[src/rtl/reflet_bus_initiator.sv]
// reflet_bus_initiator
// Turns byte-burst commands into single-byte accesses on a simple
// peripheral bus (enable / address / write strobe / data in / data out).
// Writes take two cycles per byte and reads take three. Every bus-facing
// output and every handshake flag comes straight from a register.
module reflet_bus_initiator #(
    parameter int base_addr_size = 16,
    parameter int len_size       = 4
) (
    input  logic                      clk,
    input  logic                      reset,
    input  logic                      cmd_valid,
    output logic                      cmd_ready,
    input  logic                      cmd_write,
    input  logic [base_addr_size-1:0] cmd_addr,
    input  logic [len_size-1:0]       cmd_len,
    input  logic                      wr_valid,
    output logic                      wr_ready,
    input  logic [7:0]                wr_data,
    output logic                      rsp_valid,
    input  logic                      rsp_ready,
    output logic [7:0]                rsp_data,
    output logic                      busy,
    output logic                      bus_enable,
    output logic [base_addr_size-1:0] bus_addr,
    output logic [7:0]                bus_wdata,
    input  logic [7:0]                bus_rdata,
    output logic                      bus_write_en
);

    typedef enum logic [2:0] {
        S_IDLE,
        S_WDATA,
        S_WSTROBE,
        S_RADDR,
        S_RCAPTURE,
        S_RHOLD
    } state_t;

    // Output flags that are a pure function of the state. They are
    // registered together with the state so they never glitch.
    typedef struct packed {
        logic cmd_ready;
        logic wr_ready;
        logic rsp_valid;
        logic busy;
        logic bus_enable;
        logic bus_write_en;
    } flags_t;

    localparam logic [base_addr_size-1:0] ADDR_ONE  = {{(base_addr_size-1){1'b0}}, 1'b1};
    localparam logic [len_size-1:0]       COUNT_ONE = {{(len_size-1){1'b0}}, 1'b1};

    state_t                      r_state;
    flags_t                      r_flags;
    logic [base_addr_size-1:0]   r_addr;
    logic [len_size-1:0]         r_count;
    logic [7:0]                  r_wdata;
    logic [7:0]                  r_rsp_data;

    // Flag values to present while sitting in state s.
    function automatic flags_t flags_for(state_t s);
        flags_t f;
        f = '0;
        case (s)
            S_IDLE: begin
                f.cmd_ready = 1'b1;
            end
            S_WDATA: begin
                f.wr_ready = 1'b1;
                f.busy     = 1'b1;
            end
            S_WSTROBE: begin
                f.busy         = 1'b1;
                f.bus_enable   = 1'b1;
                f.bus_write_en = 1'b1;
            end
            S_RADDR, S_RCAPTURE: begin
                f.busy       = 1'b1;
                f.bus_enable = 1'b1;
            end
            S_RHOLD: begin
                f.busy      = 1'b1;
                f.rsp_valid = 1'b1;
            end
            default: f = '0;
        endcase
        return f;
    endfunction

    // Burst sequencer: state, output flags, address/count and data registers.
    // NOTE: every register here is written with non-blocking assignments so
    // all of them update together from the values seen before the edge.
    always_ff @(posedge clk) begin
        if (!reset) begin
            r_state    <= S_IDLE;
            r_flags    <= flags_for(S_IDLE);
            // NOTE: the data registers are cleared as well so the bus address,
            // write data and read data are defined right after reset.
            r_addr     <= '0;
            r_count    <= '0;
            r_wdata    <= '0;
            r_rsp_data <= '0;
        end else begin
            case (r_state)
                S_IDLE: begin
                    if (cmd_valid) begin
                        r_addr  <= cmd_addr;
                        r_count <= cmd_len;
                        if (cmd_write) begin
                            r_state <= S_WDATA;
                            r_flags <= flags_for(S_WDATA);
                        end else begin
                            r_state <= S_RADDR;
                            r_flags <= flags_for(S_RADDR);
                        end
                    end
                end
                S_WDATA: begin
                    if (wr_valid) begin
                        r_wdata <= wr_data;
                        r_state <= S_WSTROBE;
                        r_flags <= flags_for(S_WSTROBE);
                    end
                end
                S_WSTROBE: begin
                    if (r_count == '0) begin
                        r_state <= S_IDLE;
                        r_flags <= flags_for(S_IDLE);
                    end else begin
                        r_addr  <= r_addr + ADDR_ONE;
                        r_count <= r_count - COUNT_ONE;
                        r_state <= S_WDATA;
                        r_flags <= flags_for(S_WDATA);
                    end
                end
                S_RADDR: begin
                    r_state <= S_RCAPTURE;
                    r_flags <= flags_for(S_RCAPTURE);
                end
                S_RCAPTURE: begin
                    r_rsp_data <= bus_rdata;
                    r_state    <= S_RHOLD;
                    r_flags    <= flags_for(S_RHOLD);
                end
                S_RHOLD: begin
                    if (rsp_ready) begin
                        if (r_count == '0) begin
                            r_state <= S_IDLE;
                            r_flags <= flags_for(S_IDLE);
                        end else begin
                            r_addr  <= r_addr + ADDR_ONE;
                            r_count <= r_count - COUNT_ONE;
                            r_state <= S_RADDR;
                            r_flags <= flags_for(S_RADDR);
                        end
                    end
                end
                default: begin
                    r_state <= S_IDLE;
                    r_flags <= flags_for(S_IDLE);
                end
            endcase
        end
    end

    assign cmd_ready    = r_flags.cmd_ready;
    assign wr_ready     = r_flags.wr_ready;
    assign rsp_valid    = r_flags.rsp_valid;
    assign busy         = r_flags.busy;
    assign bus_enable   = r_flags.bus_enable;
    assign bus_write_en = r_flags.bus_write_en;
    assign bus_addr     = r_addr;
    assign bus_wdata    = r_wdata;
    assign rsp_data     = r_rsp_data;

endmodule

[config.mk]
export PLATFORM = asap7
export DESIGN_NAME = reflet_bus_initiator
export DESIGN_NICKNAME = d
export VERILOG_FILES = /design/src/rtl/reflet_bus_initiator.sv
export SDC_FILE = /design/constraint.sdc
export NUM_CORES = 1
export LEC_CHECK = 0
export BUFFER_PORTS_ARGS = -buffer_cell BUFx4_ASAP7_75t_R
export CAP_MARGIN = 10
export CORE_ASPECT_RATIO = 0.5
export CORE_MARGIN = 0.5
export CORE_UTILIZATION = 58
export CORNER = BC
export DETAILED_ROUTE_END_ITERATION = 16
export HOLD_SLACK_MARGIN = 10.0
export PLACE_DENSITY = 0.88
export SLEW_MARGIN = 40
export SYNTH_ARGS = -nofsm -noshare
export SYNTH_HDL_FRONTEND = slang
export SYNTH_SLANG_ARGS = --single-unit
[constraint.sdc]
# times in ps, capacitances in fF
create_clock -name clk -period 419 [get_ports clk]
set_clock_uncertainty 10 [all_clocks]
set_input_delay 62.85 -clock clk [delete_from_list [all_inputs] [get_ports clk]]
set_output_delay 62.85 -clock clk [all_outputs]
set_load 10 [all_outputs]
==> insert_results.sql, run 1 <==
INSERT INTO impl_metrics (metric_group, metric, value, unit) VALUES
('clock_network', 'postcts_setup_bufs', '0', ''),
('critical_path', 'crit_path_top_delay_cell', 'DFFHQNx1', ''),
('die', 'num_io_pins', '80', ''),
('global_routing', 'first_global_vias', '3018', ''),
('sta', 'final_min_period_over_clock_period', '69.2', '%'),
('route', 'drc', '0', ''),
('critical_path', 'worstSetupStartpointType', 'flop', ''),
('clock_network', 'clk_root_buffer_cell', 'BUFx4', ''),
('run', 'max-cap-violations', '0', ''),
('yosys', 'synthMostInstantiatedCell', 'INVx1', ''),
('global_routing', 'aggregate_global_route_resource_usage', '12.2', '%'),
('placement', 'postPlaceCellArea', '44.6', 'um2'),
('die', 'std_cell_rows', '20', ''),
('placement', 'detailedPlace.worstSlack', '133', 'ps'),
('die', 'die_h', '6.63', 'um'),
('global_routing', 'grt-ovfl-total', '0', ''),
('die', 'core-area', '60.4', 'um2'),
('worst_hold_path', 'worst_min_path_class', 'flop to flop', ''),
('yosys', 'synth.cell_area', '36.8', 'um2'),
('sta', 'final_critical_path_setup_slack', '129', 'ps'),
('placement', 'place.detailed.instances', '410', ''),
('yosys', 'synth_top_area_share', '35.6', '%'),
('yosys', 'yosysWarnings', '1', ''),
('critical_path', 'cpLargestDelayFamily', 'simple AND/OR/NAND/NOR gates', ''),
('sta', 'least_margin_pin_slew', '105', 'ps'),
('yosys', 'synthDominantAreaCellType', 'DFFHQNx1', ''),
('worst_hold_path', 'timing.hold.worst.start', 'cmd_ready', ''),
('critical_path', 'cp_max_fo', '19', ''),
('clock_network', 'tritoncts', 'done', ''),
('critical_path', 'required_time_worst_endpoint', '445', 'ps'),
('route', 'wire_per_inst', '1.86', 'um'),
('finish', 'post_layout_nonfiller_instances', '418', ''),
('yosys', 'ys_seq_elements', '45', ''),
('route', 'route.antenna.remaining_nets', '0', ''),
('sta', 'worst_slew_margin_relative_to_its_limit', '67.2', '%'),
('clock_network', 'worst_setup_hold_path_clk_slew', '21', 'ps'),
('yosys', 'synth-seq-area-share', '35.6', '%'),
('finish', 'fillerInstances', '325', ''),
('route', 'wirelength', '776', 'um'),
('sta', 'hold_ws', '27.5', 'ps'),
('route', 'drt_first_iter_violations', '67', ''),
('critical_path', 'path_buf_inv', '1', ''),
('die', 'die_area', '81.4', 'um2'),
('critical_path', 'chain_of_cells_forming_the_critical_path', 'INVx1, OR3x1, NAND2x2, OA21x2, OA211x2', ''),
('die', 'initial_core_util', '61.0', '%'),
('yosys', 'post_synth_main_area_contributors', 'DFFHQNx1, AO21x1, OA211x2', ''),
('critical_path', 'worstPathArrival', '316', 'ps'),
('finish', 'insertedDiodeCount', '0', ''),
('global_routing', 'grt_first_pass_wirelength', '1300', 'um'),
('placement', 'placement.io_buffers', '79', ''),
('route', 'avgViaCountPerCell', '7.44', ''),
('clock_network', 'max-clock-path-buffers', '2', ''),
('clock_network', 'htree_num_levels', '2', ''),
('power', 'pwr_dens', '18000', 'nW/um2'),
('route', 'dr.pass1.iters', '4', ''),
('sta', 'finalCriticalPeriod', '290', 'ps'),
('sta', 'timing.final.setup_violations', '0', ''),
('finish', 'area_growth', '25.0', '%'),
('finish', 'post_route_cells_drive_above_1_share', '37.6', '%'),
('critical_path', 'worst_r2r_startpoint', 'r_state[1]', ''),
('finish', 'nNetsFinal', '419', ''),
('yosys', 'postSynth.asyncResetShare', '0', '%'),
('critical_path', 'critPathCaptureType', 'flop', ''),
('die', 'floorplan.die.width', '12.3', 'um'),
('clock_network', 'cts.hold.buffers_added', '0', ''),
('clock_network', 'numClockSinks', '45', ''),
('critical_path', 'timing.critical_path.slowest_cell_delay', '68', 'ps'),
('yosys', 'yosys_cell_types', '33', ''),
('sta', 'slew_viol_final', '0', ''),
('placement', 'place_congestion', '0.541', ''),
('status', 'result_of_the_run', 'complete, no violations', '');
## per-stage QoR
stage          util [%]  total power (W)
2_1_floorplan         -         0.000603
3_3_place_gp       73.8         0.000677
3_5_place_dp       73.8         0.000681
4_1_cts            76.2         0.000829
5_1_grt            76.2         0.000850
6_report           76.2         0.000830
## worst paths after layout
| check | end | cells past startpoint | slack, ps |
|---|---|---|---|
| min | cmd_ready | 1 | 28 |
| max | r_count[3] | 5 | 129 |
| max reg2reg | r_count[3] | 5 | 129 |
| min reg2reg | cmd_ready | 1 | 28 |
## layer usage
layer	up-vias	global-route usage, %	wire length, um
M2	1601	27.6	286
M1	1233	-	-
M4	47	3.85	95
M5	0	2.27	21
M6	0	0	0
M3	229	25.5	373
M7	-	0	0
## worst reg2reg max path, stage by stage (launching register included)
cell	delay, ps
DFFHQNx1	68
INVx1	40
OR3x1	62
NAND2x2	57
OA21x2	28
OA211x2	19
## report_power, final
group,total (W),switching (W),internal [W]
Sequential,0.000265,0.0000389,0.000227
Clock,0.000153,0.0000579,0.0000950
Combinational,0.000412,0.000243,0.000169
## sequential cells by signal, summed over array words and instances, names as in the netlist
register and cells:
bus_wdata 8, r_count 4, rsp_valid 1, rsp_data 8, bus_enable 1, cmd_ready 1
busy 1, bus_addr 16, wr_ready 1, r_state 3, bus_write_en 1
## cells in the final DEF, fill, tap and decap left out, types with 2 or more instances in the layout
| master | Yosys | final |
|---|---|---|
| INVx1 | 50 | 50 |
| AND2x2 | 8 | 8 |
| OR3x1 | 19 | 19 |
| BUFx24 | 0 | 2 |
| OAI22x1 | 3 | 3 |
| OR4x2 | 2 | 2 |
| OAI21x1 | 6 | 6 |
| AO32x1 | 13 | 13 |
| BUFx4 | 0 | 84 |
| OA211x2 | 26 | 26 |
| NAND2x1 | 17 | 17 |
| AOI221x1 | 2 | 2 |
| AO221x1 | 4 | 4 |
| AOI21x1 | 4 | 4 |
| AOI22x1 | 2 | 2 |
| OR4x1 | 2 | 2 |
| AND4x1 | 5 | 5 |
| NOR2x1 | 9 | 9 |
| OR2x2 | 3 | 3 |
| OA21x2 | 10 | 10 |
| DFFHQNx1 | 45 | 45 |
| AND3x1 | 12 | 12 |
| AO21x1 | 40 | 40 |
## layout make-up
cell class	instances	area [um2]	share of cell area, %
Multi-Input combinational cell	196	20.0	43.5
Sequential cell	45	13.1	28.5
Clock buffer	8	1.46	3.17
Inverter	50	2.19	4.75
Timing Repair Buffer	79	8.06	17.5
Tap cell	40	1.17	2.53
## cell families (layout without fill, tap and decap cells)
kind of cell              count (synthesis)  count (layout)  share of synthesized area, %
AOI/OAI and AO/OA                       111             111                          32.8
and+or+nand+nor                          84              84                          21.1
buffers and inverters                    69             137                          9.98
DFF                                      45              45                          35.6
xor gates and xnor gates                  1               1                         0.436
No activity file was read; power rests on OpenSTA's default activity.
==> inputs of run 2 (changes only) <==
--- a/config.mk
+++ b/config.mk
@@ -9,11 +9,11 @@
 export CAP_MARGIN = 10
 export CORE_ASPECT_RATIO = 0.5
 export CORE_MARGIN = 0.5
-export CORE_UTILIZATION = 58
+export CORE_UTILIZATION = 53
 export CORNER = BC
 export DETAILED_ROUTE_END_ITERATION = 16
 export HOLD_SLACK_MARGIN = 10.0
-export PLACE_DENSITY = 0.88
+export PLACE_DENSITY = 0.81
 export SLEW_MARGIN = 40
 export SYNTH_ARGS = -nofsm -noshare
 export SYNTH_HDL_FRONTEND = slang
==> constraint.sdc (replaced) <==
# times in ps, capacitances in fF
create_clock -name clk -period 300 [get_ports clk]
set_clock_uncertainty 10 [all_clocks]
set_input_delay 45 -clock clk [delete_from_list [all_inputs] [get_ports clk]]
set_output_delay 45 -clock clk [all_outputs]
set_load 10 [all_outputs]
==> run 2 against run 1 <==
  * Via count up 1.9%
  * Largest cell class unchanged
  * Combinational power increased by 41%
  * Clock-buffer cell count decreased by 2
  * Final cell count is 0.72% higher
  * Non-clock buffer count grew 1
  * Critical endpoint unchanged
  * Register-to-register slack worse by 81 ps
  * Cell area down 0.79%
  * Critical path type unchanged
  * Total power is 32% higher
==> insert_results.sql, run 2 (synthesis gave the netlist of run 1 again) <==
INSERT INTO impl_metrics (metric_group, metric, value, unit) VALUES
('status', 'result_of_the_run', 'complete, no violations', ''),
('finish', 'nNetsFinal', '420', ''),
('die', 'floorplan.die.width', '12.8', 'um'),
('global_routing', 'grt_first_pass_wirelength', '1260', 'um'),
('finish', 'layout.cells.most_common', 'BUFx4', ''),
('clock_network', 'postcts_setup_bufs', '0', ''),
('critical_path', 'worst_r2r_startpoint', 'r_state[2]', ''),
('global_routing', 'grt_max_degree', '49', ''),
('global_routing', 'aggregate_global_route_resource_usage', '10.7', '%'),
('sta', 'setup_repair_after_global_routing_missed_its_margin', 'false', ''),
('sta', 'timing.final.setup_violations', '0', ''),
('clock_network', 'numCtsBuffers', '5', ''),
('route', 'avgViaCountPerCell', '7.53', ''),
('route', 'wire_per_inst', '1.84', 'um'),
('sta', 'setup_tns', '0', 'ps'),
('clock_network', 'max-clock-path-buffers', '2', ''),
('clock_network', 'clk_root_buffer_cell', 'BUFx4', ''),
('clock_network', 'cts_repair_resize_count', '0', ''),
('route', 'route.antenna.remaining_nets', '0', ''),
('sta', 'slew_viol_final', '0', ''),
('sta', 'worst_slew_margin_relative_to_its_limit', '66.9', '%'),
('critical_path', 'worstSetupStartpointType', 'flop', ''),
('power', 'worst_ir_drop_vdd', '7.31', 'mV'),
('global_routing', 'grt-ovfl-total', '0', ''),
('clock_network', 'clock_latency', '43', 'ps'),
('power', 'p_leak', '29.0', 'nW'),
('critical_path', 'setup.reg_to_reg.worst_slack', '48', 'ps'),
('clock_network', 'worst_setup_hold_path_clk_slew', '22', 'ps'),
('sta', 'finalCriticalPeriod', '252', 'ps'),
('critical_path', 'reg2reg_path_depth', '4', ''),
('route', 'drc', '0', ''),
('sta', 'least_margin_pin_slew', '106', 'ps'),
('global_routing', 'first_global_vias', '2906', ''),
('clock_network', 'numClockSinks', '45', ''),
('route', 'vias', '3170', ''),
('die', 'die_area', '88.1', 'um2'),
('power', 'share_comb_of_total_power', '52.9', '%'),
('finish', 'post_route_cells_drive_above_1_share', '37.7', '%'),
('critical_path', 'cpLargestDelayFamily', 'simple AND/OR/NAND/NOR gates', ''),
('route', 'dr.pass1.iters', '4', ''),
('sta', 'max_clock_freq', '3970', 'MHz'),
('die', 'num_io_pins', '80', ''),
('critical_path', 'cp_max_fo', '19', ''),
('critical_path', 'timing.critical_path.slowest_cell_delay', '66', 'ps'),
('critical_path', 'chain_of_cells_forming_the_critical_path', 'OR3x1, NAND2x2, OA21x2, OA211x2', ''),
('critical_path', 'critPathCaptureType', 'flop', ''),
('placement', 'placement.io_buffers', '79', ''),
('placement', 'place_congestion', '0.539', ''),
('die', 'std_cell_rows', '21', ''),
('power', 'clockPowerShare', '13.7', '%'),
('finish', 'fillerInstances', '352', ''),
('worst_hold_path', 'worst_min_path_class', 'input pin to flop', ''),
('worst_hold_path', 'sink_of_the_worst_hold_path', 'bus_addr[9]', ''),
('die', 'die_h', '6.89', 'um'),
('run', 'max-cap-violations', '0', ''),
('finish', 'layout.cells.most_common_list', 'BUFx4, INVx1, DFFHQNx1', ''),
('sta', 'hold_viol_final', '0', ''),
('critical_path', 'path_buf_inv', '0', ''),
('worst_hold_path', 'worst_hold_path.num_cells', '3', ''),
('critical_path', 'crit_path_top_delay_cell', 'OR3x1', ''),
('critical_path', 'required_time_worst_endpoint', '326', 'ps'),
('clock_network', 'tritoncts', 'done', ''),
('route', 'wirelength', '775', 'um'),
('critical_path', 'timing.rr.end', 'r_count[3]', ''),
('critical_path', 'criticalPathCategory', 'flop to flop', ''),
('power', 'p_total', '0.00110', 'W'),
('clock_network', 'cts.hold.buffers_added', '0', ''),
('worst_hold_path', 'timing.hold.worst.start', 'cmd_addr[9]', ''),
('clock_network', 'htree_num_levels', '2', ''),
('finish', 'largest_register_ffs', '16', ''),
('sta', 'final_min_period_over_clock_period', '83.9', '%'),
('placement', 'detailedPlacementHpwl', '551', 'um'),
('power', 'seqPwrFrac', '33.4', '%'),
('critical_path', 'worstPathArrival', '277', 'ps'),
('die', 'core-area', '66.4', 'um2'),
('route', 'drt_first_iter_violations', '61', ''),
('finish', 'insertedDiodeCount', '0', ''),
('die', 'initial_core_util', '55.4', '%'),
('power', 'netSwitchingPower', '0.000476', 'W'),
('power', 'pwr_dens', '24100', 'nW/um2'),
('finish', 'area_growth', '24.0', '%'),
('power', 'swShare', '43.4', '%'),
('power', 'cell_internal_pwr', '0.000623', 'W');
==> run 2: cell count changes in the layout (fill, tap and decap cells not counted) <==
cell,previous run,this run
BUFx12,0,1
BUFx3,0,1
BUFx2,1,0
INVx5,0,2
BUFx24,2,0
==> run 2: metrics by stage <==
| step | area, um2 | hold WS [ps] | setup slack [ps] | instances | util (%) |
|---|---|---|---|---|---|
| finish | 45.7 | 11.7 | 48.2 | 421 | 68.7 |
| global route | 45.7 | 11.1 | 42.8 | 421 | 68.7 |
| CTS | 45.7 | 11.0 | 51.4 | 421 | 68.7 |
| detailed placement | 44.7 | 27.0 | 50.9 | 413 | 67.3 |
| global placement | 44.7 | 26.4 | 54.0 | 413 | 67.3 |
| floorplan | 36.8 | 25.3 | 85.5 | 310 | - |
==> run 2: worst max-delay path by stage <==
| stage | cells past startpoint | endpoint | slack [ps] | from |
|---|---|---|---|---|
| final | 4 | r_count[3] | 48 | r_state[2] |
| after global routing | 4 | r_count[3] | 43 | r_state[2] |
| after CTS | 4 | r_count[3] | 51 | r_state[2] |
| after detailed placement | 4 | r_count[3] | 51 | r_state[2] |
| after global placement | 4 | r_count[3] | 54 | r_state[2] |
| after floorplan | 5 | bus_addr[15] | 86 | bus_addr[2] |
==> run 2: layout make-up <==
class                           count  area [um2]  area share (%)
Multi-Input combinational cell    196        20.0            43.9
Tap cell                           42        1.22            2.68
Inverter                           50        2.19            4.79
Sequential cell                    45        13.1            28.7
Timing Repair Buffer               80        8.15            17.9
Clock inverter                      2       0.204           0.447
Clock buffer                        6       0.744            1.63
==> run 2: routing by layer <==
metal	wire (um)	global-route usage (%)
M5	20	2.49
M2	308	26.1
M3	358	20.4
M4	88	3.32
M7	0	0
M6	0	0
==> run 2: worst min-delay path, cell delays in order <==
cell     delay (ps)
BUFx4            16
OAI22x1           9
AOI21x1           7
==> run 2: power groups by stage <==
stage	registers, W	clock network [W]	logic (W)
after floorplan	0.000365	0	0.000478
after global placement	0.000374	0	0.000574
after detailed placement	0.000375	0	0.000579
after CTS	0.000366	0.000154	0.000581
after global routing	0.000369	0.000159	0.000600
final	0.000367	0.000151	0.000581
==> inputs of run 3 (changes only) <==
--- a/config.mk
+++ b/config.mk
@@ -5,15 +5,16 @@
 export SDC_FILE = /design/constraint.sdc
 export NUM_CORES = 1
 export LEC_CHECK = 0
+export ABC_AREA = 1
 export BUFFER_PORTS_ARGS = -buffer_cell BUFx4_ASAP7_75t_R
 export CAP_MARGIN = 10
 export CORE_ASPECT_RATIO = 0.5
 export CORE_MARGIN = 0.5
-export CORE_UTILIZATION = 53
+export CORE_UTILIZATION = 55
 export CORNER = BC
 export DETAILED_ROUTE_END_ITERATION = 16
 export HOLD_SLACK_MARGIN = 10.0
-export PLACE_DENSITY = 0.81
+export PLACE_DENSITY = 0.83
 export SLEW_MARGIN = 40
 export SYNTH_ARGS = -nofsm -noshare
 export SYNTH_HDL_FRONTEND = slang
==> constraint.sdc (replaced) <==
# times in ps, capacitances in fF
create_clock -name clk -period 260 [get_ports clk]
set_clock_uncertainty 10 [all_clocks]
set_input_delay 39 -clock clk [delete_from_list [all_inputs] [get_ports clk]]
set_output_delay 39 -clock clk [all_outputs]
set_load 10 [all_outputs]
==> run 3 against run 2 <==
  * Die area grew 6.9%
  * Worst hold slack lost 0.41 ps
  * Global-route usage decreased by 0.17 points
  * Cell area is 15% higher
  * Setup slack lost 33 ps
  * Critical path depth up 4
==> insert_results.sql, run 3 <==
INSERT INTO impl_metrics (metric_group, metric, value, unit) VALUES
('status', 'result_of_the_run', 'complete, no violations', ''),
('power', 'clockPowerShare', '14.5', '%'),
('route', 'route.antenna.remaining_nets', '0', ''),
('route', 'dr.pass1.iters', '3', ''),
('critical_path', 'cpLargestDelayFamily', 'simple AND/OR/NAND/NOR gates', ''),
('clock_network', 'tritoncts', 'done', ''),
('yosys', 'synth_xor_xnor_area_share', '2.73', '%'),
('sta', 'setup_repair_after_global_routing_missed_its_margin', 'false', ''),
('power', 'share_comb_of_total_power', '53.2', '%'),
('yosys', 'synthDominantAreaCellType', 'DFFHQNx1', ''),
('yosys', 'ys_seq_elements', '45', ''),
('global_routing', 'grt_max_degree', '25', ''),
('critical_path', 'worstPathArrival', '267', 'ps'),
('power', 'swShare', '45.4', '%'),
('yosys', 'synth-seq-area-share', '31.9', '%'),
('finish', 'area_growth', '27.1', '%'),
('critical_path', 'crit_path_top_delay_cell', 'DFFHQNx1', ''),
('critical_path', 'cp_max_fo', '11', ''),
('run', 'max-cap-violations', '0', ''),
('die', 'num_io_pins', '80', ''),
('yosys', 'ys_dominant_reg_cell', 'DFFHQNx1', ''),
('finish', 'nNetsFinal', '487', ''),
('sta', 'timing.final.setup_violations', '0', ''),
('finish', 'final_util', '72.5', '%'),
('critical_path', 'timing.critical_path.slowest_cell_delay', '62', 'ps'),
('placement', 'detailedPlacementHpwl', '601', 'um'),
('die', 'core-area', '72.2', 'um2'),
('yosys', 'postSynth.asyncResetShare', '0', '%'),
('global_routing', 'first_global_vias', '3117', ''),
('sta', 'hold_viol_final', '0', ''),
('finish', 'largest_register_ffs', '16', ''),
('clock_network', 'htree_num_levels', '2', ''),
('critical_path', 'critical_path_depth', '8', ''),
('power', 'p_total', '0.00121', 'W'),
('yosys', 'synth_simple_gate_area_share', '30.1', '%'),
('critical_path', 'worstSetupStartpointType', 'flop', ''),
('die', 'floorplan.die.width', '13.2', 'um'),
('clock_network', 'clock_latency', '44', 'ps'),
('yosys', 'synthesis.instances', '347', ''),
('clock_network', 'numCtsBuffers', '5', ''),
('yosys', 'yosys_cell_types', '27', ''),
('yosys', 'synth_compound_area_share', '26.8', '%'),
('route', 'vias', '3082', ''),
('power', 'netSwitchingPower', '0.000548', 'W'),
('yosys', 'synth.cell_area', '41.2', 'um2'),
('die', 'std_cell_rows', '22', ''),
('die', 'initial_core_util', '57.0', '%'),
('critical_path', 'required_time_worst_endpoint', '282', 'ps'),
('sta', 'worst_slew_margin_relative_to_its_limit', '75.3', '%'),
('sta', 'finalCriticalPeriod', '245', 'ps'),
('yosys', 'combinational_family_with_the_most_area_after_synthesis', 'simple AND/OR/NAND/NOR gates', ''),
('global_routing', 'grt_first_pass_wirelength', '1280', 'um'),
('power', 'p_leak', '33.3', 'nW'),
('finish', 'layout.cells.most_common', 'BUFx4', ''),
('critical_path', 'chain_of_cells_forming_the_critical_path', 'INVx2, NAND3x2, NAND2x2, AOI21x1, NOR2x2, BUFx3, NOR2x1, AOI211x1', ''),
('critical_path', 'criticalPathCategory', 'flop to flop', ''),
('die', 'die_area', '94.2', 'um2'),
('sta', 'final_min_period_over_clock_period', '94.2', '%'),
('power', 'pwr_dens', '23100', 'nW/um2'),
('sta', 'slew_viol_final', '0', ''),
('route', 'wire_per_inst', '1.58', 'um'),
('yosys', 'ys_top_cells_by_count', 'INVx1, NAND2x1, DFFHQNx1', ''),
('power', 'cell_internal_pwr', '0.000660', 'W'),
('power', 'seqPwrFrac', '32.3', '%'),
('critical_path', 'path_buf_inv', '2', ''),
('route', 'drc', '0', ''),
('clock_network', 'cts_repair_resize_count', '0', ''),
('placement', 'place_congestion', '0.561', ''),
('global_routing', 'aggregate_global_route_resource_usage', '10.5', '%'),
('sta', 'least_margin_pin_slew', '79.1', 'ps'),
('critical_path', 'critPathCaptureType', 'flop', ''),
('critical_path', 'reg2reg_path_depth', '8', ''),
('yosys', 'yosysWarnings', '1', ''),
('global_routing', 'grt-ovfl-total', '0', ''),
('power', 'worst_ir_drop_vdd', '9.09', 'mV'),
('route', 'avgViaCountPerCell', '6.29', ''),
('finish', 'post_route_cells_drive_above_1_share', '38.8', '%'),
('placement', 'placement.io_buffers', '79', ''),
('critical_path', 'setup.reg_to_reg.worst_slack', '15', 'ps'),
('yosys', 'synth.avg_cell_area', '0.119', 'um2'),
('sta', 'setup_tns', '0', 'ps'),
('clock_network', 'clk_root_buffer_cell', 'BUFx4', ''),
('worst_hold_path', 'worst_min_path_class', 'input pin to flop', ''),
('die', 'die_h', '7.12', 'um'),
('clock_network', 'worst_setup_hold_path_clk_slew', '21', 'ps'),
('yosys', 'postSynthNetCount', '389', ''),
('yosys', 'yosys.area_share.adder', '0', '%'),
('sta', 'max_clock_freq', '4080', 'MHz'),
('route', 'wirelength', '772', 'um'),
('clock_network', 'numClockSinks', '45', ''),
('route', 'drt_first_iter_violations', '37', ''),
('finish', 'layout.cells.most_common_list', 'BUFx4, INVx1, NAND2x1', ''),
('yosys', 'post_synth_main_area_contributors', 'DFFHQNx1, NAND2x1, NOR2x1', ''),
('clock_network', 'max-clock-path-buffers', '2', ''),
('yosys', 'synthMostInstantiatedCell', 'INVx1', ''),
('worst_hold_path', 'worst_hold_path.num_cells', '3', ''),
('finish', 'insertedDiodeCount', '0', ''),
('yosys', 'synth_top_area_share', '31.9', '%');
[run 3: changes by cell type after synthesis, sizes merged, moves of 6 or more]
cell | previous run | this run
XOR2 | 0 | 6
OA211 | 26 | 1
AO32 | 13 | 0
OR3 | 20 | 0
OA21 | 10 | 36
BUF | 19 | 12
NAND2 | 18 | 51
AO21 | 40 | 11
AOI21 | 4 | 29
OAI21 | 6 | 15
NOR3 | 0 | 7
NOR2 | 9 | 46
[run 3: tightest hold or removal path, delay by kind of cell]
family	cells	cell delay, ps
compound gates	2	22
buf+inv	1	16
[run 3: routing by layer]
metal / track usage (%) / part of all wire (%) / routed length (um)
M3: 22.3 / 50 / 389
M4: 4.76 / 8.5 / 66
M6: 0 / 0 / 0
M5: 2.35 / 3.0 / 23
M2: 21.4 / 38 / 292
M7: 0 / 0 / 0
[run 3: metrics by stage]
step,hold slack [ps],area (um2),worst slack [ps],instances
after floorplan,25.1,41.2,6.91,347
after global placement,26.3,50.1,23.2,465
after detailed placement,28.0,50.1,17.3,465
after CTS,10.8,52.3,17.0,490
after global routing,11.3,52.3,5.97,490
final,11.3,52.3,15.0,490
[run 3: kinds of logic after synthesis]
logic type / Yosys count
and+or+nand+nor: 130
AOI/OAI and AO/OA: 99
buffers and inverters: 66
DFF: 45
xor gates and xnor gates: 7
[run 3: layout make-up]
type	count	area, um2
Inverter	54	2.42
Timing Repair Buffer	103	9.97
Multi-Input combinational cell	236	24.6
Clock buffer	6	0.744
Tap cell	44	1.28
Fill cell	399	19.9
Sequential cell	45	13.1
Clock inverter	2	0.204
[run 3: path summary, 6_finish.rpt]
path,end,from
max,bus_addr[3],r_state[1]
min,r_count[3],cmd_len[3]
max reg2reg,bus_addr[3],r_state[1]
min reg2reg,wr_ready,wr_ready
[run 3: power groups by stage]
stage	logic, W	clock network [W]	registers, W
after global routing	0.000663	0.000185	0.000393
after floorplan	0.000528	0	0.000389
after detailed placement	0.000637	0	0.000401
after CTS	0.000644	0.000176	0.000391
final	0.000642	0.000175	0.000391
after global placement	0.000631	0	0.000401
[run 3: timing repair]
| item | in CTS | in global routing |
|---|---|---|
| endpoints found under the setup margin | 0 | 0 |
| hold buffers | 17 | 0 |
| endpoints found under the hold margin | 17 | 0 |
| setup buffers | 0 | 0 |
